Note: the PDK is modified. The flow below ran on IHP SG13G2 with a modified .lib file, in which the cells' delays, pin capacitances and power were randomly rescaled. The results are therefore not those of the original IHP SG13G2. The other PDK files (.lef, .gds, wire RC) are unchanged.

File: config.mk
export PLATFORM = ihp-sg13g2
export DESIGN_NAME = mlp_feature_sequencer
export DESIGN_NICKNAME = d
export VERILOG_FILES = /design/src/rtl/mlp_feature_sequencer.sv
export SDC_FILE = /design/constraint.sdc
export NUM_CORES = 1
export LEC_CHECK = 0
export BUFFER_PORTS_ARGS = -buffer_cell sg13g2_buf_2
export CAP_MARGIN = 10
export CORE_UTILIZATION = 50
export DETAILED_ROUTE_END_ITERATION = 8
export GPL_TIMING_DRIVEN = 0
export LIB_FILES = /design/modified/sg13g2_stdcell_typ_1p20V_25C.lib
export PLACE_DENSITY = 0.86
export SYNTH_ARGS = -nofsm -noshare
export SYNTH_HDL_FRONTEND = slang
export SYNTH_SLANG_ARGS = --single-unit
File: constraint.sdc
create_clock -name clk -period 1.1 [get_ports clk]
set_input_delay 0.11 -clock clk [delete_from_list [all_inputs] [get_ports clk]]
set_output_delay 0.11 -clock clk [all_outputs]
set_load 0.01 [all_outputs]
File: src/rtl/mlp_feature_sequencer.sv
// -----------------------------------------------------------------------------
// mlp_feature_sequencer
//
// Front-end feeder for a fully combinational printed-MLP classifier. ADC
// samples arrive one feature at a time on a valid/ready stream. Each sample is
// reduced to FEAT_W bits and packed into the classifier's flat input vector.
// The completed vector is held stable for SETTLE_CYC cycles. The classifier's
// class index is then captured and presented on a valid/ready result port.
//
// Optional build macro:
//   MLP_SEQ_RND_EN - round-half-up feature reduction with saturation at
//                    all-ones (only when ADC_W > FEAT_W). When the macro is
//                    undefined, the reduction is plain truncation.
//
// Ports:
//   clk      in   single clock
//   rst_n    in   asynchronous active-low reset
//   s_valid  in   sample valid
//   s_ready  out  sample ready (high whenever collecting)
//   s_data   in   ADC sample, ADC_W bits
//   s_sof    in   start-of-frame marker, qualified by s_valid
//   mlp_inp  out  packed features, feature i at [i*FEAT_W +: FEAT_W]
//   mlp_cls  in   classifier argmax, combinational from mlp_inp
//   m_valid  out  result valid
//   m_ready  in   result ready
//   m_cls    out  captured class index
//   sof_err  out  one-cycle pulse: frame restarted by s_sof before completion
//
// State table:
//   state   | meaning
//   COLLECT | accepting samples into slots 0..N_FEAT-1
//   SETTLE  | mlp_inp frozen, waiting for the classifier to settle
//   PRESENT | result held on m_valid/m_cls until m_ready
// -----------------------------------------------------------------------------
module mlp_feature_sequencer #(
    parameter int N_FEAT     = 6,
    parameter int FEAT_W     = 4,
    parameter int ADC_W      = 8,
    parameter int CLS_W      = 2,
    parameter int SETTLE_CYC = 2
) (
    input  logic                     clk,
    input  logic                     rst_n,
    input  logic                     s_valid,
    output logic                     s_ready,
    input  logic [ADC_W-1:0]         s_data,
    input  logic                     s_sof,
    output logic [N_FEAT*FEAT_W-1:0] mlp_inp,
    input  logic [CLS_W-1:0]         mlp_cls,
    output logic                     m_valid,
    input  logic                     m_ready,
    output logic [CLS_W-1:0]         m_cls,
    output logic                     sof_err
);

    localparam int IDX_W = (N_FEAT > 1) ? $clog2(N_FEAT) : 1;
    localparam int CNT_W = (SETTLE_CYC > 1) ? $clog2(SETTLE_CYC) : 1;
    localparam logic [IDX_W-1:0] LAST_IDX = IDX_W'(N_FEAT - 1);
    localparam logic [CNT_W-1:0] LAST_CNT = CNT_W'(SETTLE_CYC - 1);

    typedef enum logic [1:0] {
        COLLECT = 2'd0,
        SETTLE  = 2'd1,
        PRESENT = 2'd2
    } state_t;

    state_t           state;
    logic [IDX_W-1:0] idx;
    logic [CNT_W-1:0] cnt;

    logic [FEAT_W-1:0] feat_trunc;
    logic [FEAT_W-1:0] feat;
    logic              restart;
    logic [IDX_W-1:0]  widx;
    logic              unused_bits;

    assign feat_trunc  = s_data[ADC_W-1 -: FEAT_W];
    // The low sample bits are intentionally dropped in the truncating build.
    assign unused_bits = ^s_data;

`ifdef MLP_SEQ_RND_EN
    generate
        if (ADC_W > FEAT_W) begin : g_rnd
            logic [FEAT_W:0] sum;
            assign sum  = {1'b0, feat_trunc} + {{FEAT_W{1'b0}}, s_data[ADC_W-FEAT_W-1]};
            // A carry out of the top bit means we would wrap; clamp instead.
            assign feat = sum[FEAT_W] ? {FEAT_W{1'b1}} : sum[FEAT_W-1:0];
        end else begin : g_pass
            assign feat = feat_trunc;
        end
    endgenerate
`else
    assign feat = feat_trunc;
`endif

    assign s_ready = (state == COLLECT);

    // A start-of-frame in the middle of a frame discards what was collected
    // so far and writes this sample to slot 0.
    assign restart = s_sof && (idx != '0);
    assign widx    = restart ? '0 : idx;

    always_ff @(posedge clk or negedge rst_n) begin
        if (!rst_n) begin
            state   <= COLLECT;
            idx     <= '0;
            cnt     <= '0;
            mlp_inp <= '0;
            m_cls   <= '0;
            m_valid <= 1'b0;
            sof_err <= 1'b0;
        end else begin
            sof_err <= 1'b0;
            case (state)
                COLLECT: begin
                    if (s_valid) begin
                        mlp_inp[int'(widx)*FEAT_W +: FEAT_W] <= feat;
                        sof_err <= restart;
                        if (widx == LAST_IDX) begin
                            idx   <= '0;
                            cnt   <= '0;
                            state <= SETTLE;
                        end else begin
                            idx <= widx + 1'b1;
                        end
                    end
                end
                SETTLE: begin
                    if (cnt == LAST_CNT) begin
                        m_cls   <= mlp_cls;
                        m_valid <= 1'b1;
                        state   <= PRESENT;
                    end else begin
                        cnt <= cnt + 1'b1;
                    end
                end
                PRESENT: begin
                    if (m_ready) begin
                        m_valid <= 1'b0;
                        state   <= COLLECT;
                    end
                end
                default: state <= COLLECT;
            endcase
        end
    end

endmodule

File: ihp-sg13g2_excerpts/config.mk
# Excerpt of ihp-sg13g2/config.mk
# The design's config.mk overrides what is set with ?=.
export DONT_USE_CELLS += \
sg13g2_lgcp_1 \
sg13g2_sighold \
sg13g2_slgcp_1 \
sg13g2_dfrbp_2
export CORE_MARGIN ?= 17.5
export PLACE_DENSITY ?= 0.65
export MIN_ROUTING_LAYER    ?= Metal2
export MAX_ROUTING_LAYER    ?= Metal5
File: ihp-sg13g2_excerpts/tech.lef
# Excerpt of ihp-sg13g2/lef/sg13g2_tech.lef
LAYER Metal1
  TYPE ROUTING ;
  DIRECTION HORIZONTAL ;
  PITCH 0.42 ;
  WIDTH 0.16 ;
END Metal1
LAYER Metal2
  TYPE ROUTING ;
  DIRECTION VERTICAL ;
  PITCH 0.48 ;
  WIDTH 0.20 ;
END Metal2
LAYER Metal3
  TYPE ROUTING ;
  DIRECTION HORIZONTAL ;
  PITCH 0.42 ;
  WIDTH 0.20 ;
END Metal3
LAYER Metal4
  TYPE ROUTING ;
  DIRECTION VERTICAL ;
  PITCH 0.48 ;
  WIDTH 0.20 ;
END Metal4
LAYER Metal5
  TYPE ROUTING ;
  DIRECTION HORIZONTAL ;
  PITCH 0.42 ;
  WIDTH 0.20 ;
END Metal5
# Excerpt of ihp-sg13g2/lef/sg13g2_stdcell.lef
SITE CoreSite
  CLASS CORE ;
  SIZE 0.48 BY 3.78 ;
END CoreSite
File: ihp-sg13g2_excerpts/setRC.tcl
# Excerpt of ihp-sg13g2/setRC.tcl
# kohm/um and pF/um, for estimates until the routed wires are extracted.
set_layer_rc -layer Metal2 -resistance 2.53519E-03 -capacitance 1.69121E-04
set_layer_rc -layer Metal3 -resistance 1.54329E-03 -capacitance 1.82832E-04
set_layer_rc -layer Metal4 -resistance 6.31424E-04 -capacitance 1.66454E-04
set_layer_rc -layer Metal5 -resistance 6.84051E-04 -capacitance 8.57431E-05
set_wire_rc -signal -resistance 2.07259E-03 -capacitance 1.73072E-04
set_wire_rc -clock -resistance 2.48603E-03 -capacitance 1.44812E-04
File: ihp-sg13g2_excerpts/modified/cells.lib
/* modified .lib (not the original values) */
/* An excerpt, not the whole library; the values are the modified ones that the flow read. Cells:
   for some kinds of gate, the type with the most total area after synthesis of run 1. Some cells of
   the worst setup path after layout of run 1 are included. Delay tables are given for some arcs of
   that path, cut to the rows and columns near its slews and loads. Of an arc's conditions, only
   those that set its delay on the path are kept. The other tables are samples, cut to their first
   index points. Everything else is left out. */
/* /design/modified/sg13g2_stdcell_typ_1p20V_25C.lib (modified) */
library (sg13g2_stdcell_typ_1p20V_25C) {
  delay_model : table_lookup;
  capacitive_load_unit (1,pf);
  leakage_power_unit : "1pW";
  time_unit : "1ns";
  voltage_unit : "1V";
  nom_voltage : 1.2;
  power_lut_template (POWER_7x7ds1) {
    variable_1 : input_transition_time;
    variable_2 : total_output_net_capacitance;
  }
  lu_table_template (TIMING_DELAY_7x7ds1) {
    variable_1 : input_net_transition;
    variable_2 : total_output_net_capacitance;
  }
  power_lut_template (passive_POWER_7x1ds1) {
    variable_1 : input_transition_time;
  }
  cell (sg13g2_a21oi_1) {
    area : 9.072;
    cell_leakage_power : 180.874;
    pin (Y) {
      direction : "output";
      function : "!((A1*A2)+B1)";
      max_capacitance : 0.3;
      timing () {
        related_pin : "A1";
        timing_sense : negative_unate;
        timing_type : combinational;
        cell_rise (TIMING_DELAY_7x7ds1) {
          index_1 ("0.0186, 0.0966");
          index_2 ("0.001, 0.0234");
          values ( \
            "0.050663, 0.192999", \
            "0.0784596, 0.228055" \
          );
        }
      }
    }
    pin (A1) {
      direction : "input";
      capacitance : 0.00277281;
      rise_capacitance : 0.00274705;
      fall_capacitance : 0.00279857;
    }
    pin (A2) {
      direction : "input";
      capacitance : 0.00280553;
      rise_capacitance : 0.00284815;
      fall_capacitance : 0.00276291;
    }
    pin (B1) {
      direction : "input";
      capacitance : 0.00264803;
      rise_capacitance : 0.0027129;
      fall_capacitance : 0.00258317;
    }
  }
  cell (sg13g2_and2_1) {
    area : 9.072;
    cell_leakage_power : 218.8;
    pin (X) {
      direction : "output";
      function : "(A*B)";
      max_capacitance : 0.3;
      timing () {
        related_pin : "A";
        timing_sense : positive_unate;
        timing_type : combinational;
        cell_rise (TIMING_DELAY_7x7ds1) {
          index_1 ("0.0186, 0.0966, 0.174");
          index_2 ("0.001, 0.0234, 0.039");
          values ( \
            "0.0510491, 0.104013, 0.137664", \
            "0.0758351, 0.129549, 0.163141", \
            "0.0921005, 0.14645, 0.180217" \
          );
        }
      }
    }
    pin (A) {
      direction : "input";
      capacitance : 0.0022883;
      rise_capacitance : 0.00228993;
      fall_capacitance : 0.00228667;
    }
    pin (B) {
      direction : "input";
      capacitance : 0.00228251;
      rise_capacitance : 0.00233055;
      fall_capacitance : 0.00223447;
    }
  }
  cell (sg13g2_buf_8) {
    area : 23.5872;
    cell_leakage_power : 983.62;
    pin (X) {
      direction : "output";
      function : "A";
      max_capacitance : 2.4;
      timing () {
        related_pin : "A";
        timing_sense : positive_unate;
        timing_type : combinational;
        cell_fall (TIMING_DELAY_7x7ds1) {
          index_1 ("0.0186, 0.0966, 0.174");
          index_2 ("0.001, 0.1872");
          values ( \
            "0.0504326, 0.102867", \
            "0.0801584, 0.133561", \
            "0.0999496, 0.155083" \
          );
        }
      }
    }
    pin (A) {
      direction : "input";
      capacitance : 0.00719526;
      rise_capacitance : 0.00731543;
      fall_capacitance : 0.00707508;
    }
  }
  cell (sg13g2_dfrbpq_1) {
    area : 48.9888;
    cell_leakage_power : 490.095;
    pin (Q) {
      direction : "output";
      function : "IQ";
      max_capacitance : 0.3;
      timing () {
        related_pin : "CLK";
        timing_sense : non_unate;
        timing_type : rising_edge;
        cell_fall (TIMING_DELAY_7x7ds1) {
          index_1 ("0.0186, 0.0966, 0.174");
          index_2 ("0.001, 0.0234");
          values ( \
            "0.117257, 0.15893", \
            "0.145839, 0.187608", \
            "0.165055, 0.206801" \
          );
        }
      }
    }
    pin (CLK) {
      direction : "input";
      capacitance : 0.00299125;
      rise_capacitance : 0.0032069;
      fall_capacitance : 0.00273967;
      internal_power () {
        rise_power (passive_POWER_7x1ds1) {
          index_1 ("0.0186, 0.0966, 0.174");
          values ( \
            "0.0118201, 0.0114067, 0.011435" \
          );
        }
      }
    }
    pin (D) {
      direction : "input";
      capacitance : 0.00153319;
      rise_capacitance : 0.00152229;
      fall_capacitance : 0.0015441;
    }
    pin (RESET_B) {
      direction : "input";
      capacitance : 0.00549359;
      rise_capacitance : 0.00550432;
      fall_capacitance : 0.00548465;
    }
    ff (IQ,IQN) {
      clear : "RESET_B'";
      clocked_on : "CLK";
      next_state : "D";
    }
  }
  cell (sg13g2_inv_1) {
    area : 5.4432;
    cell_leakage_power : 63.0032;
    pin (Y) {
      direction : "output";
      function : "!(A)";
      max_capacitance : 0.3;
      timing () {
        related_pin : "A";
        timing_sense : negative_unate;
        timing_type : combinational;
        cell_rise (TIMING_DELAY_7x7ds1) {
          index_1 ("0.0186, 0.0966");
          index_2 ("0.001, 0.0234, 0.039");
          values ( \
            "0.0199478, 0.08235, 0.124293", \
            "0.0386384, 0.123558, 0.167172" \
          );
        }
      }
    }
    pin (A) {
      direction : "input";
      capacitance : 0.00217926;
      rise_capacitance : 0.00221859;
      fall_capacitance : 0.00213994;
    }
  }
  cell (sg13g2_mux2_1) {
    area : 18.144;
    cell_leakage_power : 234.022;
    pin (X) {
      direction : "output";
      function : "(!S*A0)+(S*A1)";
      max_capacitance : 0.3;
      timing () {
        related_pin : "S";
        timing_sense : negative_unate;
        timing_type : combinational;
        when : "(A0 * !A1)";
        cell_fall (TIMING_DELAY_7x7ds1) {
          index_1 ("0.0186, 0.0966");
          index_2 ("0.001, 0.0234, 0.039");
          values ( \
            "0.133063, 0.196497, 0.231179", \
            "0.165112, 0.228477, 0.263276" \
          );
        }
      }
      internal_power () {
        related_pin : "S";
        rise_power (POWER_7x7ds1) {
          index_1 ("0.0186, 0.0966, 0.174");
          index_2 ("0.001, 0.0234, 0.039");
          values ( \
            "0.00689835, 0.0071876, 0.0072085", \
            "0.00682893, 0.00710351, 0.0071479", \
            "0.00680521, 0.00702599, 0.00707281" \
          );
        }
      }
    }
    pin (A0) {
      direction : "input";
      capacitance : 0.0025303;
      rise_capacitance : 0.00256894;
      fall_capacitance : 0.00249165;
    }
    pin (A1) {
      direction : "input";
      capacitance : 0.002625;
      rise_capacitance : 0.00266348;
      fall_capacitance : 0.00258651;
    }
    pin (S) {
      direction : "input";
      capacitance : 0.00459578;
      rise_capacitance : 0.0046379;
      fall_capacitance : 0.00455367;
    }
  }
  cell (sg13g2_nand2b_1) {
    area : 9.072;
    cell_leakage_power : 115.756;
    pin (Y) {
      direction : "output";
      function : "!(!A_N*B)";
      max_capacitance : 0.3;
    }
    pin (A_N) {
      direction : "input";
      capacitance : 0.00253366;
      rise_capacitance : 0.00256747;
      fall_capacitance : 0.00249985;
    }
    pin (B) {
      direction : "input";
      capacitance : 0.00341867;
      rise_capacitance : 0.00355239;
      fall_capacitance : 0.00328496;
    }
  }
  cell (sg13g2_nand2b_2) {
    area : 14.5152;
    pin (Y) {
      direction : "output";
      function : "!(!A_N*B)";
      max_capacitance : 0.6;
      timing () {
        related_pin : "A_N";
        timing_sense : positive_unate;
        timing_type : combinational;
        cell_fall (TIMING_DELAY_7x7ds1) {
          index_1 ("0.0186, 0.0966, 0.174");
          index_2 ("0.001, 0.0468, 0.078");
          values ( \
            "0.074108, 0.165645, 0.224377", \
            "0.107701, 0.199435, 0.258243", \
            "0.130714, 0.223578, 0.282407" \
          );
        }
      }
    }
    pin (A_N) {
      direction : "input";
      capacitance : 0.00248564;
      rise_capacitance : 0.00252226;
      fall_capacitance : 0.00244903;
    }
    pin (B) {
      direction : "input";
      capacitance : 0.0063457;
      rise_capacitance : 0.00645047;
      fall_capacitance : 0.00624092;
    }
  }
  cell (sg13g2_nor2_1) {
    area : 7.2576;
    cell_leakage_power : 75.4604;
    pin (Y) {
      direction : "output";
      function : "!(A+B)";
      max_capacitance : 0.3;
    }
    pin (A) {
      direction : "input";
      capacitance : 0.00331434;
      rise_capacitance : 0.00328328;
      fall_capacitance : 0.00334541;
    }
    pin (B) {
      direction : "input";
      capacitance : 0.00318178;
      rise_capacitance : 0.00326212;
      fall_capacitance : 0.00310142;
    }
  }
  cell (sg13g2_nor4_2) {
    area : 21.7728;
    pin (Y) {
      direction : "output";
      function : "!(A+B+C+D)";
      max_capacitance : 0.6;
      timing () {
        related_pin : "D";
        timing_sense : negative_unate;
        timing_type : combinational;
        cell_rise (TIMING_DELAY_7x7ds1) {
          index_1 ("0.0966, 0.174, 0.3294");
          index_2 ("0.001, 0.0468, 0.078");
          values ( \
            "0.0934602, 0.394773, 0.595032", \
            "0.112763, 0.424263, 0.624327", \
            "0.139762, 0.486421, 0.687674" \
          );
        }
      }
    }
    pin (A) {
      direction : "input";
      capacitance : 0.00627718;
      rise_capacitance : 0.00620466;
      fall_capacitance : 0.00634969;
    }
    pin (B) {
      direction : "input";
      capacitance : 0.0062317;
      rise_capacitance : 0.00621279;
      fall_capacitance : 0.00625061;
    }
    pin (C) {
      direction : "input";
      capacitance : 0.00618255;
      rise_capacitance : 0.00621316;
      fall_capacitance : 0.00615193;
    }
    pin (D) {
      direction : "input";
      capacitance : 0.00603203;
      rise_capacitance : 0.00623336;
      fall_capacitance : 0.00583069;
    }
  }
  cell (sg13g2_o21ai_1) {
    area : 9.072;
    cell_leakage_power : 212.755;
    pin (Y) {
      direction : "output";
      function : "!((A1+A2)*B1)";
      max_capacitance : 0.3;
      timing () {
        related_pin : "A1";
        timing_sense : negative_unate;
        timing_type : combinational;
        cell_rise (TIMING_DELAY_7x7ds1) {
          index_1 ("0.0186, 0.0966");
          index_2 ("0.001, 0.0234");
          values ( \
            "0.0541416, 0.181138", \
            "0.0772321, 0.207386" \
          );
        }
      }
      internal_power () {
        related_pin : "B1";
        rise_power (POWER_7x7ds1) {
          index_1 ("0.0186, 0.0966");
          index_2 ("0.001, 0.0234, 0.039");
          values ( \
            "0.0014327, 0.00186716, 0.00186071", \
            "0.00130295, 0.00166749, 0.00170045" \
          );
        }
      }
    }
    pin (A1) {
      direction : "input";
      capacitance : 0.00293325;
      rise_capacitance : 0.00301384;
      fall_capacitance : 0.00285266;
    }
    pin (A2) {
      direction : "input";
      capacitance : 0.00290632;
      rise_capacitance : 0.00306896;
      fall_capacitance : 0.00274368;
    }
    pin (B1) {
      direction : "input";
      capacitance : 0.00279238;
      rise_capacitance : 0.00287067;
      fall_capacitance : 0.00271409;
    }
  }
  cell (sg13g2_or2_1) {
    area : 9.072;
    cell_leakage_power : 190.726;
    pin (X) {
      direction : "output";
      function : "(A+B)";
      max_capacitance : 0.3;
      timing () {
        related_pin : "B";
        timing_sense : positive_unate;
        timing_type : combinational;
        cell_fall (TIMING_DELAY_7x7ds1) {
          index_1 ("0.0186, 0.0966");
          index_2 ("0.001, 0.0234");
          values ( \
            "0.0576309, 0.101033", \
            "0.0790446, 0.123026" \
          );
        }
      }
    }
    pin (A) {
      direction : "input";
      capacitance : 0.00237;
      rise_capacitance : 0.00236093;
      fall_capacitance : 0.00237906;
    }
    pin (B) {
      direction : "input";
      capacitance : 0.00220524;
      rise_capacitance : 0.002255;
      fall_capacitance : 0.00215546;
    }
  }
}
The following results are with the modified .lib, not the original.
; ---- Yosys cells after proc, flatten, opt, wreduce, memory -nomap -nowiden
; Index checks and enable logic that the tools add are counted.
[word_totals]
reg_bits = 34
word_cells = 46
[classes]
mux = 17
eq_ne = 7
n_reduce_logical = 10
n_shift = 2
add_sub_neg = 3
[ops]
columns = op, n
row1 = 5-bit negator with 33-bit output, 1
row2 = 4-bit by 33-bit variable shift with 24-bit output (first input constant), 1
row3 = 4-bit by 33-bit indexed part select with 24-bit output, 1
row4 = 24-bit bitwise mux, 1
row5 = 2-bit 2-to-1 mux, 4
row6 = 1-bit 2-to-1 mux, 7
row7 = 3-bit 2-to-1 mux, 2
row8 = 2-bit != test (second input constant), 3
row9 = 2-bit one-hot mux with 3 select lines, 1
row10 = 3-bit AND reduction, 2
row11 = 1-bit one-hot mux with 2 select lines, 2
row12 = 2-bit AND reduction, 2
row13 = 4-bit AND reduction, 1
row14 = 2-bit nonzero test, 2
row15 = 3-bit by 1-bit adder with 3-bit output (second input constant), 1
row16 = 3-bit equality test (second input constant), 1
row17 = 3-bit nonzero test, 1
row18 = 2-bit by 1-bit equality test with 1-bit output (second input constant), 1
row19 = 2-bit equality test (second input constant), 1
row20 = 2-bit zero test, 1
row21 = 2-bit by 1-bit != test with 1-bit output (second input constant), 1
row22 = 1-bit adder (second input constant), 1
row23 = 1-bit logical AND, 1

; ---- Longest topological paths before layout
; Gate-level depths: netlist of run 1.
[logic_depth]
word_depth = 7
mapped_depth = 6
depth_no_buf = 4

; ---- Least setup slack after synthesis of run 1
; OpenSTA, ideal clock, no wires.
[synth_timing]
path_type = register to register
startpoint = reg state[1]
endpoint = reg mlp_inp[12]
path_slack_ns = 0.195
synth_period_minus_slack_ns = 0.905
path_stages_with_launch = 6
arrival_time_ns = 0.813
cell_sequence = dfrbpq_1 nand2b_2 or2_1 buf_8 nor4_2 mux2_1
[synth_between]
elab_chain_len = 2
[synth_lines]
columns = element, line_no
row1 = "start, declared", 67  ; state_t state;
row2 = "start signal, assigned", 105  ; state <= COLLECT;
row3 = "start signal, assigned", 122  ; state <= SETTLE;
row4 = "start signal, assigned", 132  ; state <= PRESENT;
row5 = 2-bit zero test, 114  ; case (state)
row6 = 2-bit AND reduction (no source line), -
row7 = "end signal, assigned by index", 117  ; mlp_inp[int'(widx)*FEAT_W +: FEAT_W] <= feat;
row8 = "end, declared", 48  ; output logic [N_FEAT*FEAT_W-1:0] mlp_inp,
; No other way between the ends.
; A chain may end at the register's enable or synchronous reset.

; ---- Final worst setup path of run 1
[layout_timing]
startpoint = reg state[1]
endpoint = reg mlp_inp[15]
; The elaborated chain is that of the path after synthesis.

; ---- The excerpt's cells in the synthesized netlist of run 1
[synth_cells_by_type]
columns = cell, n, total_area_um2
row1 = dfrbpq_1, 34, 1665.6
row2 = mux2_1, 26, 471.7
row3 = o21ai_1, 6, 54.4
row4 = nor2_1, 7, 50.8
row5 = nor4_2, 2, 43.5
row6 = nand2b_1, 4, 36.3
row7 = a21oi_1, 3, 27.2
row8 = or2_1, 3, 27.2
row9 = buf_8, 1, 23.6
row10 = inv_1, 4, 21.8
row11 = nand2b_2, 1, 14.5
row12 = and2_1, 1, 9.1
row13 = types not in the excerpt (7), 12, 116.1
row14 = all cells, 104, 2561.9

; ---- Slew, load and delay along the final worst setup path of run 1
; Loads are pin plus wire capacitance. Wire resistance can move a delay away from a plain table lookup.
[layout_launch]
path_type = register to register
launch_clock_arrival_ns = 0.1606
[layout_arcs]
columns = cell, pins, edges, wire_delay_in_ns, input_slew_ns, load_cap_pF, arc_delay_ns
row1 = dfrbpq_1, CLK to Q, rise to fall, 0.0000, 0.0330, 0.0209, 0.1593
row2 = nand2b_2, A_N to Y, fall to fall, 0.0003, 0.0546, 0.0158, 0.1191
row3 = or2_1, B to X, fall to fall, 0.0002, 0.0529, 0.0074, 0.0795
row4 = buf_8, A to X, fall to fall, 0.0000, 0.0266, 0.0134, 0.0570
row5 = buf_1, A to X, fall to fall, 0.0000, 0.0167, 0.0413, 0.1172
row6 = nor4_2, D to Y, fall to rise, 0.0009, 0.1061, 0.0041, 0.1166
row7 = buf_2, A to X, rise to rise, 0.0000, 0.1136, 0.0284, 0.1130
row8 = mux2_1, S to X, rise to fall, 0.0005, 0.0553, 0.0033, 0.1546
[layout_path_end]
arrival_time_ns = 1.0789
required_time_ns = 1.1722
path_slack_ns = 0.0934

The following results are with the modified .lib, not the original.
==> impl_metrics.json, run 1 <==
{
  "outcome": "complete, no violations",
  "crit_required_ns": 1.17,
  "ant_nets": 0,
  "grt_pass1_wl_mm": 7.46,
  "grt_pass1_vias": 1057,
  "cts_tree": "built",
  "max_freq_mhz": 993,
  "fin_crit_sh": 0.915,
  "drive_above_1_share": 0.365,
  "ys_types": 19,
  "hpwl_mm": 3.62,
  "wl_metal3_mm": 2.08,
  "postSynthCellCount": 104,
  "antenna_found_initial": 0,
  "syn-cell-area_mm2": 0.00256,
  "critPathKind": "register to register",
  "die_w_um": 107,
  "area_growth_pct": 24.9,
  "wire_per_inst_um": 28.2,
  "layoutNonFillerInstCount": 167,
  "clk_pin_slew_ns": 0.03,
  "cp.arrival_ns": 1.08,
  "overflow": 0,
  "tightest_slew_ns": 0.317,
  "cts_sinks": 34,
  "place_area_mm2": 0.00296,
  "hold_path.class": "primary input to register",
  "power.density_mw_per_mm2": 1350,
  "place.port_buffers": 38,
  "rsz0062_at_grt": "no",
  "cts_made_buffers": 9,
  "start_kind": "register",
  "gp_congestion": 0.470,
  "maxSlewViolCount": 0,
  "n_tap_cell": 0,
  "yosysWarnings": 1,
  "fin_skew_ns": 0.00448,
  "whs_path_depth": 2,
  "setup_viol_count_final": 0,
  "period_needed_ns": 1.01,
  "synth-seq-area-share": 0.650,
  "seqCellArea_mm2": 0.00167,
  "cp_max_fo": 8,
  "slew_headroom": 0.874,
  "cts_resized": 0,
  "clockBufferDepth": 2,
  "cts_max_level": 3,
  "grt.total_usage": 0.0630,
  "whs_ns": 0.0857,
  "fp.dieH_um": 107,
  "drc": 0,
  "root_buffer": "buf_4",
  "power.leakage_nw": 166,
  "postLayoutCoreUtil": 0.662,
  "start_util": 0.530,
  "drv_cap": 0,
  "multi_input_area_um2": 835,
  "r2r_cells": 7,
  "grt_max_degree": 9,
  "postCtsHoldBufs": 0,
  "end_kind": "register",
  "wl_mm": 4.70,
  "finalHoldViolations": 0,
  "drt_pass1_iterations": 4,
  "syn_nets": 119,
  "nNetsFinal": 178,
  "antenna_cells": 0,
  "placed_cells": 149,
  "ir_worst_vdd_uv": 6300,
  "fillCellCount": 222,
  "drv_fanout": 0,
  "drtIter0Drc": 43,
  "dr_wl_metal4_um": 29,
  "vias_per_cell": 5.97,
  "core_region_area_mm2": 0.00483,
  "vias": 997,
  "wirelength_metal2_mm": 2.59,
  "fp-row-count": 18,
  "total_power_mw": 4.32,
  "die_area_mm2": 0.0114,
  "pin_count": 44,
  "synth_seq_cells": 34,
  "postLayoutCellArea_mm2": 0.00320,
  "insertion_delay_ns": 0.16,
  "synth_area_per_cell_um2": 24.6
}
[cell usage in the layout (no fill, tap or decap)]
| cell | count |
|---|---|
| buf_4 | 15 |
| dfrbpq_1 | 34 |
| nand2b_2 | 1 |
| nor2_1 | 7 |
| nand2b_1 | 4 |
| nor3_2 | 1 |
| a21oi_1 | 3 |
| nor3_1 | 3 |
| inv_1 | 4 |
| mux2_1 | 26 |
| buf_8 | 1 |
| nor4_2 | 2 |
| and2_1 | 1 |
| buf_2 | 41 |
| o21ai_1 | 6 |
| buf_1 | 9 |
| nand2_1 | 2 |
| nand3_1 | 3 |
| or4_1 | 1 |
| or2_1 | 3 |
[cell type report]
type                            instances  share of cell area
Buffer                                  3              0.0125
Sequential cell                        34               0.520
Clock buffer                           15              0.0680
Inverter                                4             0.00680
Timing Repair Buffer                   48               0.132
Multi-Input combinational cell         63               0.261
[timing repair]
item,in CTS,in global routing
setup endpoints to repair,4,4
cloned,0,0
setup buffers,2,1
pin swaps,1,1
[final timing paths]
check	from	end	slack, ns
setup / recovery	state[1]	mlp_inp[15]	0.09
hold / removal	m_ready	state[1]	0.09
setup reg to reg	state[1]	mlp_inp[15]	0.09
hold reg to reg	m_cls[1]	m_cls[1]	0.26
max in group asynchronous	rst_n	mlp_inp[13]	0.41
min in group asynchronous	rst_n	mlp_inp[17]	0.24
[stage by stage]
step	setup WS (ns)	setup TNS [ns]
5_1_grt	0.0267	0
3_5_place_dp	-0.0307	-0.113
2_1_floorplan	0.195	0
3_3_place_gp	0.118	0
6_report	0.0934	0
4_1_cts	0.0332	0
[kinds of logic (layout without fill, tap and decap cells)]
| group | Yosys count | in the layout | synth area share |
|---|---|---|---|
| mux | 26 | 26 | 0.184 |
| simple gates | 28 | 28 | 0.110 |
| flops | 34 | 34 | 0.650 |
| buf+inv | 7 | 70 | 0.0241 |
| compound gates | 9 | 9 | 0.0319 |
[power by group]
group | total, mW | internal [mW] | switching [mW]
clock network | 0.747 | 0.441 | 0.306
logic | 0.845 | 0.441 | 0.404
registers | 2.73 | 2.53 | 0.194
total | 4.32 | 3.41 | 0.904
[worst max-delay path, stage by stage (launching register included)]
cell and delay, ns:
dfrbpq_1 0.16, nand2b_2 0.12, or2_1 0.08, buf_8 0.06, buf_1 0.12, nor4_2 0.12, buf_2 0.11, mux2_1 0.15
[synthesized netlist by cell type, drive strengths merged]
master	instances	area (um2)
and2	1	9.07
nand2	2	14.5
or4	1	14.5
or2	3	27.2
inv	4	21.8
nor4	2	43.5
nor2	7	50.8
nor3	4	43.5
buf	3	39.9
a21oi	3	27.2
o21ai	6	54.4
dfrbpq	34	1670
nand2b	5	50.8
nand3	3	27.2
mux2	26	472
[flip-flops by register name (all words and copies together) (netlist names)]
signal and count:
cnt 1, idx 3, state 2, m_cls 2, mlp_inp 24, sof_err 1, m_valid 1
[per-layer routing]
| metal | part of all wire | up-vias | track usage |
|---|---|---|---|
| Metal1 | - | 513 | - |
| Metal2 | 0.55 | 470 | 0.164 |
| Metal3 | 0.44 | 14 | 0.0965 |
| Metal4 | 0.0062 | 0 | 0 |
| Metal5 | 0 | - | 0 |
Power figures use the tool's default switching activity.
==> run 2: changes to the inputs <==
CORE_MARGIN = 20   (was not set)
The following results are with the modified .lib, not the original.
==> run 2 against run 1 <==
  * Worst setup slack improved by 0.022 ns
  * Wire length increased by 0.77%
  * Register-to-register slack improved by 0.02 ns
  * Flip-flop and latch count unchanged
  * First-iteration DRC count increased by 88%
  * Largest cell class unchanged
  * Critical path type unchanged
  * Final cell count increased by 1.2%
  * Clock power about the same
==> impl_metrics.json, run 2 (synthesized netlist as in run 1, its figures left out) <==
{
  "post-place-ws_ns": -0.0276,
  "largest_reg_flops": 24,
  "antenna_cells": 0,
  "comb_power_share": 0.196,
  "wl_metal3_mm": 2.16,
  "clockBufferDepth": 2,
  "vias": 987,
  "grt_pass1_wl_mm": 7.32,
  "insertion_delay_ns": 0.17,
  "cts_sinks": 34,
  "rsz0062_at_grt": "no",
  "critPathKind": "register to register",
  "seqPwrFrac": 0.631,
  "grt_max_degree": 9,
  "drv_fanout": 0,
  "switching_share": 0.209,
  "crit_chain": "nor3_1 -> nor2_1 -> nor2_1 -> mux2_1",
  "slowest_delay_ns": 0.22,
  "postCtsHoldBufs": 0,
  "ir_worst_vdd_uv": 4510,
  "hpwl_mm": 3.68,
  "fin_skew_ns": 0.00325,
  "n_tap_cell": 0,
  "finalSetupTns_ns": 0,
  "top_layer_used": "Metal4",
  "crit_top_cell": "nor2_1",
  "final.setup.worst_slack_ns": 0.115,
  "start_util": 0.530,
  "drive_above_1_share": 0.361,
  "whs_ns": 0.0652,
  "period_needed_ns": 0.985,
  "postLayoutCellArea_mm2": 0.00322,
  "max_freq_mhz": 1020,
  "fp-row-count": 18,
  "drtIter0Drc": 81,
  "intPower_mw": 3.41,
  "nNetsFinal": 180,
  "cts_max_level": 3,
  "overflow": 0,
  "wirelength_metal2_mm": 2.53,
  "area_growth_pct": 25.5,
  "power_frac_clock": 0.173,
  "end_kind": "register",
  "hold_path.class": "primary input to register",
  "critPathSlowestCell": "nor2_1",
  "p_sw_mw": 0.903,
  "regMostFlops": "mlp_inp",
  "power.leakage_nw": 160,
  "root_buffer": "buf_4",
  "start_kind": "register",
  "drt_pass1_iterations": 4,
  "wl_mm": 4.74,
  "cp_max_fo": 7,
  "grt_pass1_vias": 1060,
  "layout_commonest_cell": "buf_2",
  "crit_required_ns": 1.17,
  "fin_crit_sh": 0.895,
  "power.density_mw_per_mm2": 1340,
  "tightest_slew_ns": 0.305,
  "gp_congestion": 0.494,
  "final_cell_mix": "buf_2 (41), dfrbpq_1 (34), mux2_1 (26)",
  "finalHoldViolations": 0,
  "vias_per_cell": 5.84,
  "dr_wl_metal4_um": 47,
  "cts_resized": 0,
  "grt.total_usage": 0.0566,
  "cp.arrival_ns": 1.06,
  "antenna_found_initial": 0,
  "wire_per_inst_um": 28.0,
  "fp.dieH_um": 112,
  "place.port_buffers": 38,
  "pin_count": 44,
  "slew_headroom": 0.878,
  "drv_cap": 0,
  "setup_viol_count_final": 0,
  "die_w_um": 112,
  "die_area_mm2": 0.0125,
  "maxSlewViolCount": 0,
  "drc": 0,
  "place_area_mm2": 0.00296,
  "ant_nets": 0,
  "clk_pin_slew_ns": 0.03,
  "cts_made_buffers": 9,
  "core_region_area_mm2": 0.00483,
  "outcome": "complete, no violations",
  "cts_tree": "built",
  "top_regs": "mlp_inp x24, idx x3"
}
## run 2: metal layers
layer | track usage | vias up
Metal1 | - | 516
Metal2 | 0.146 | 459
Metal3 | 0.0881 | 12
Metal4 | 0 | 0
Metal5 | 0 | -
## run 2: final timing paths
kind	slack (ns)	endpoint	startpoint	depth (start not counted)
min in group asynchronous	0.18	mlp_inp[9]	rst_n	2
max in group asynchronous	0.69	mlp_inp[11]	rst_n	3
min	0.07	state[1]	m_ready	2
min reg2reg	0.26	mlp_inp[5]	mlp_inp[5]	1
max reg2reg	0.11	mlp_inp[1]	idx[2]	4
max	0.11	mlp_inp[1]	idx[2]	4
## run 2: per-stage QoR
step / total power [mW] / utilization / cells
2_1_floorplan: 3.13 / - / 104
3_3_place_gp: 3.55 / 0.601 / 142
3_5_place_dp: 3.60 / 0.613 / 150
4_1_cts: 4.36 / 0.662 / 167
5_1_grt: 4.51 / 0.665 / 169
6_report: 4.32 / 0.665 / 169
## run 2: worst max-delay path, delay by kind of cell, from the launching register on
family / cells / cell delay (ns)
muxes: 1 / 0.21
DFF: 1 / 0.18
and+or+nand+nor: 3 / 0.51
## run 2: timing repair
item,in CTS,in global routing
pin swaps,1,1
hold endpoints to repair,0,0
endpoints found under the setup margin,4,4
cloned,0,0
setup buffers,2,2
## run 2: final cells by class
class | instances | area (um2)
inverters | 4 | 21.8
repair buffers | 50 | 435
flip-flops and latches | 34 | 1670
plain buffers | 3 | 39.9
fillers | 232 | 1620
clock buffers | 15 | 218
multi-input cells | 63 | 835
## run 2: power groups by stage
stage | registers [mW] | clock network (mW) | logic (mW)
after floorplan | 2.79 | 0 | 0.339
after global placement | 2.72 | 0 | 0.828
after detailed placement | 2.74 | 0 | 0.861
after CTS | 2.73 | 0.762 | 0.865
after global routing | 2.77 | 0.810 | 0.927
final | 2.72 | 0.746 | 0.848
==> run 3: changes to the inputs <==
ABC_AREA = 1   (was not set)
PLACE_DENSITY = 0.84   (was 0.86)
The following results are with the modified .lib, not the original.
==> run 3 against run 2 <==
  * Clock power up 0.5%
  * Sequential share of layout area down 4.3 points
  * Synthesized cell count up 61%
  * Global-route usage up 0.25 points
  * Via count up 36%
  * Highest routed layer unchanged
==> impl_metrics.json, run 3 <==
{
  "overflow": 0,
  "seqCellArea_mm2": 0.00167,
  "core_region_area_mm2": 0.00541,
  "drt_pass1_iterations": 4,
  "cts_tree": "built",
  "finalSetupTns_ns": 0,
  "postCtsHoldBufs": 0,
  "fin_crit_sh": 0.881,
  "critPathKind": "register to register",
  "largest_reg_flops": 24,
  "area_growth_pct": 22.7,
  "switching_share": 0.231,
  "postLayoutCoreUtil": 0.648,
  "clockBufferDepth": 2,
  "end_kind": "register",
  "intPower_mw": 3.20,
  "vias": 1346,
  "wl_mm": 5.69,
  "crit_top_cell": "buf_2",
  "dr_wl_metal4_um": 149,
  "final_cell_mix": "nand2_1 (47), buf_2 (44), dfrbpq_1 (34)",
  "synth-seq-area-share": 0.583,
  "drtIter0Drc": 47,
  "finalHoldViolations": 0,
  "start_util": 0.528,
  "comb_power_share": 0.200,
  "pin_count": 44,
  "nNetsFinal": 242,
  "drc": 0,
  "synth_top_area_frac": 0.583,
  "insertion_delay_ns": 0.17,
  "regMostFlops": "mlp_inp",
  "gp_congestion": 0.532,
  "synth_comb_area_leader": "simple AND/OR/NAND/NOR gates",
  "wirelength_metal2_mm": 2.94,
  "hold_path.class": "primary input to register",
  "yosysWarnings": 1,
  "vias_per_cell": 5.83,
  "slew_headroom": 0.884,
  "multi_input_area_mm2": 0.00102,
  "wire_per_inst_um": 24.6,
  "clk_pin_slew_ns": 0.03,
  "root_buffer": "buf_4",
  "postLayoutCellArea_mm2": 0.00351,
  "drv_cap": 0,
  "antenna_cells": 0,
  "crit_chain": "inv_2 -> nand3_1 -> buf_4 -> buf_2 -> inv_8 -> buf_2 -> buf_2 -> buf_2 -> nand3_1 -> nand2_1",
  "yosysMostFrequentCell": "nand2_1",
  "muxShareOfSynthArea": 0.0127,
  "place_area_mm2": 0.00328,
  "n_tap_cell": 0,
  "grt_max_degree": 9,
  "fp.dieH_um": 116,
  "ff2ff_setup_slack_ns": 0.13,
  "crit_required_ns": 1.17,
  "rsz0062_at_grt": "no",
  "antenna_found_initial": 0,
  "layout_commonest_cell": "nand2_1",
  "fp-row-count": 19,
  "setup_viol_count_final": 0,
  "start_kind": "register",
  "die_w_um": 116,
  "maxSlewViolCount": 0,
  "synth_area_per_cell_um2": 17.1,
  "hpwl_mm": 4.38,
  "drv_fanout": 0,
  "period_needed_ns": 0.969,
  "syn-cell-area_mm2": 0.00286,
  "cts_made_buffers": 9,
  "postCtsSetupBuffers": 0,
  "max_freq_mhz": 1030,
  "postSynthCellCount": 167,
  "cp.arrival_ns": 1.04,
  "die_area_mm2": 0.0134,
  "power.density_mw_per_mm2": 1190,
  "tightest_slew_ns": 0.291,
  "power_frac_clock": 0.180,
  "yosys-top-cells-count": "nand2_1 (47), dfrbpq_1 (34), o21ai_1 (25)",
  "p_sw_mw": 0.963,
  "ys_types": 21,
  "synth_seq_cells": 34,
  "cp_max_fo": 8,
  "fin_skew_ns": 0.00477,
  "synthTopCellsByArea": "dfrbpq_1 (58%), nand2_1 (12%), o21ai_1 (7.9%)",
  "min_from": "m_ready",
  "outcome": "complete, no violations",
  "ir_worst_vdd_uv": 13600,
  "synth_compound_area_frac": 0.0794,
  "fillCellCount": 274,
  "syn_nets": 182,
  "wl_metal3_mm": 2.59,
  "seqPwrFrac": 0.620,
  "critPathSlowestCell": "dfrbpq_1",
  "grt_pass1_vias": 1353,
  "synthFlopType": "dfrbpq_1",
  "cts_max_level": 3,
  "top_regs": "mlp_inp x24, idx x3",
  "synth.largest_area_cell": "dfrbpq_1",
  "cts_sinks": 34,
  "grt_pass1_wl_mm": 8.76,
  "place.port_buffers": 39,
  "r2r-start": "state[1]",
  "yosys.area_share.simple": 0.266,
  "ant_nets": 0,
  "synth-xor-area-share": 0,
  "grt.total_usage": 0.0591,
  "slowest_delay_ns": 0.15,
  "crit_start": "state[1]",
  "power.leakage_nw": 187,
  "drive_above_1_share": 0.312
}
[run 3: cells by family after synthesis]
family                 count (synthesis)
DFF                                   34
and+or+nand+nor                       89
AOI/OAI and AO/OA                     25
muxes                                  2
buffers and inverters                 17
[run 3: power by group through the flow]
stage	combinational (mW)	sequential (mW)	clock, mW
after global placement	0.795	2.59	0
after detailed placement	0.833	2.60	0
after floorplan	0.323	2.66	0
after global routing	0.927	2.61	0.804
final	0.833	2.58	0.750
after CTS	0.850	2.58	0.764
[run 3: path summary, 6_finish.rpt]
| path | to | cells past startpoint |
|---|---|---|
| setup / recovery | mlp_inp[14] | 10 |
| hold reg to reg | m_valid | 2 |
| max in group asynchronous | cnt | 4 |
| hold / removal | state[1] | 2 |
| setup reg to reg | mlp_inp[14] | 10 |
| min in group asynchronous | sof_err | 2 |
[run 3: routing by layer]
metal | vias up | global-route usage | part of all wire
Metal4 | 0 | 0 | 0.026
Metal1 | 707 | - | -
Metal2 | 609 | 0.149 | 0.52
Metal5 | - | 0 | 0
Metal3 | 30 | 0.0940 | 0.46
[run 3: what timing repair did]
| item | in CTS | in global routing |
|---|---|---|
| gates resized for setup | 1 | 2 |
| pin swaps | 0 | 0 |
| setup endpoints to repair | 5 | 8 |
[run 3: metrics by stage]
step,setup WS [ns],std cells,hold slack [ns],power (mW)
4_1_cts,0.0267,231,0.0595,4.20
3_3_place_gp,0.315,206,0.212,3.38
2_1_floorplan,0.430,167,0.173,2.98
3_5_place_dp,0.00292,216,0.218,3.43
6_report,0.131,231,0.0671,4.16
5_1_grt,0.0236,231,0.0542,4.35
[run 3: area by class of cell]
| class | count | share of cell area |
|---|---|---|
| Inverter | 12 | 0.0300 |
| Sequential cell | 34 | 0.475 |
| Buffer | 5 | 0.0181 |
| Clock buffer | 15 | 0.0621 |
| Multi-Input combinational cell | 116 | 0.291 |
| Timing Repair Buffer | 49 | 0.123 |
[run 3: worst max-delay path, delay by kind of cell, from the launching register on]
family | cells | cell delay [ns]
buffers and inverters | 7 | 0.52
flip-flops | 1 | 0.15
AND/OR/NAND/NOR | 3 | 0.21
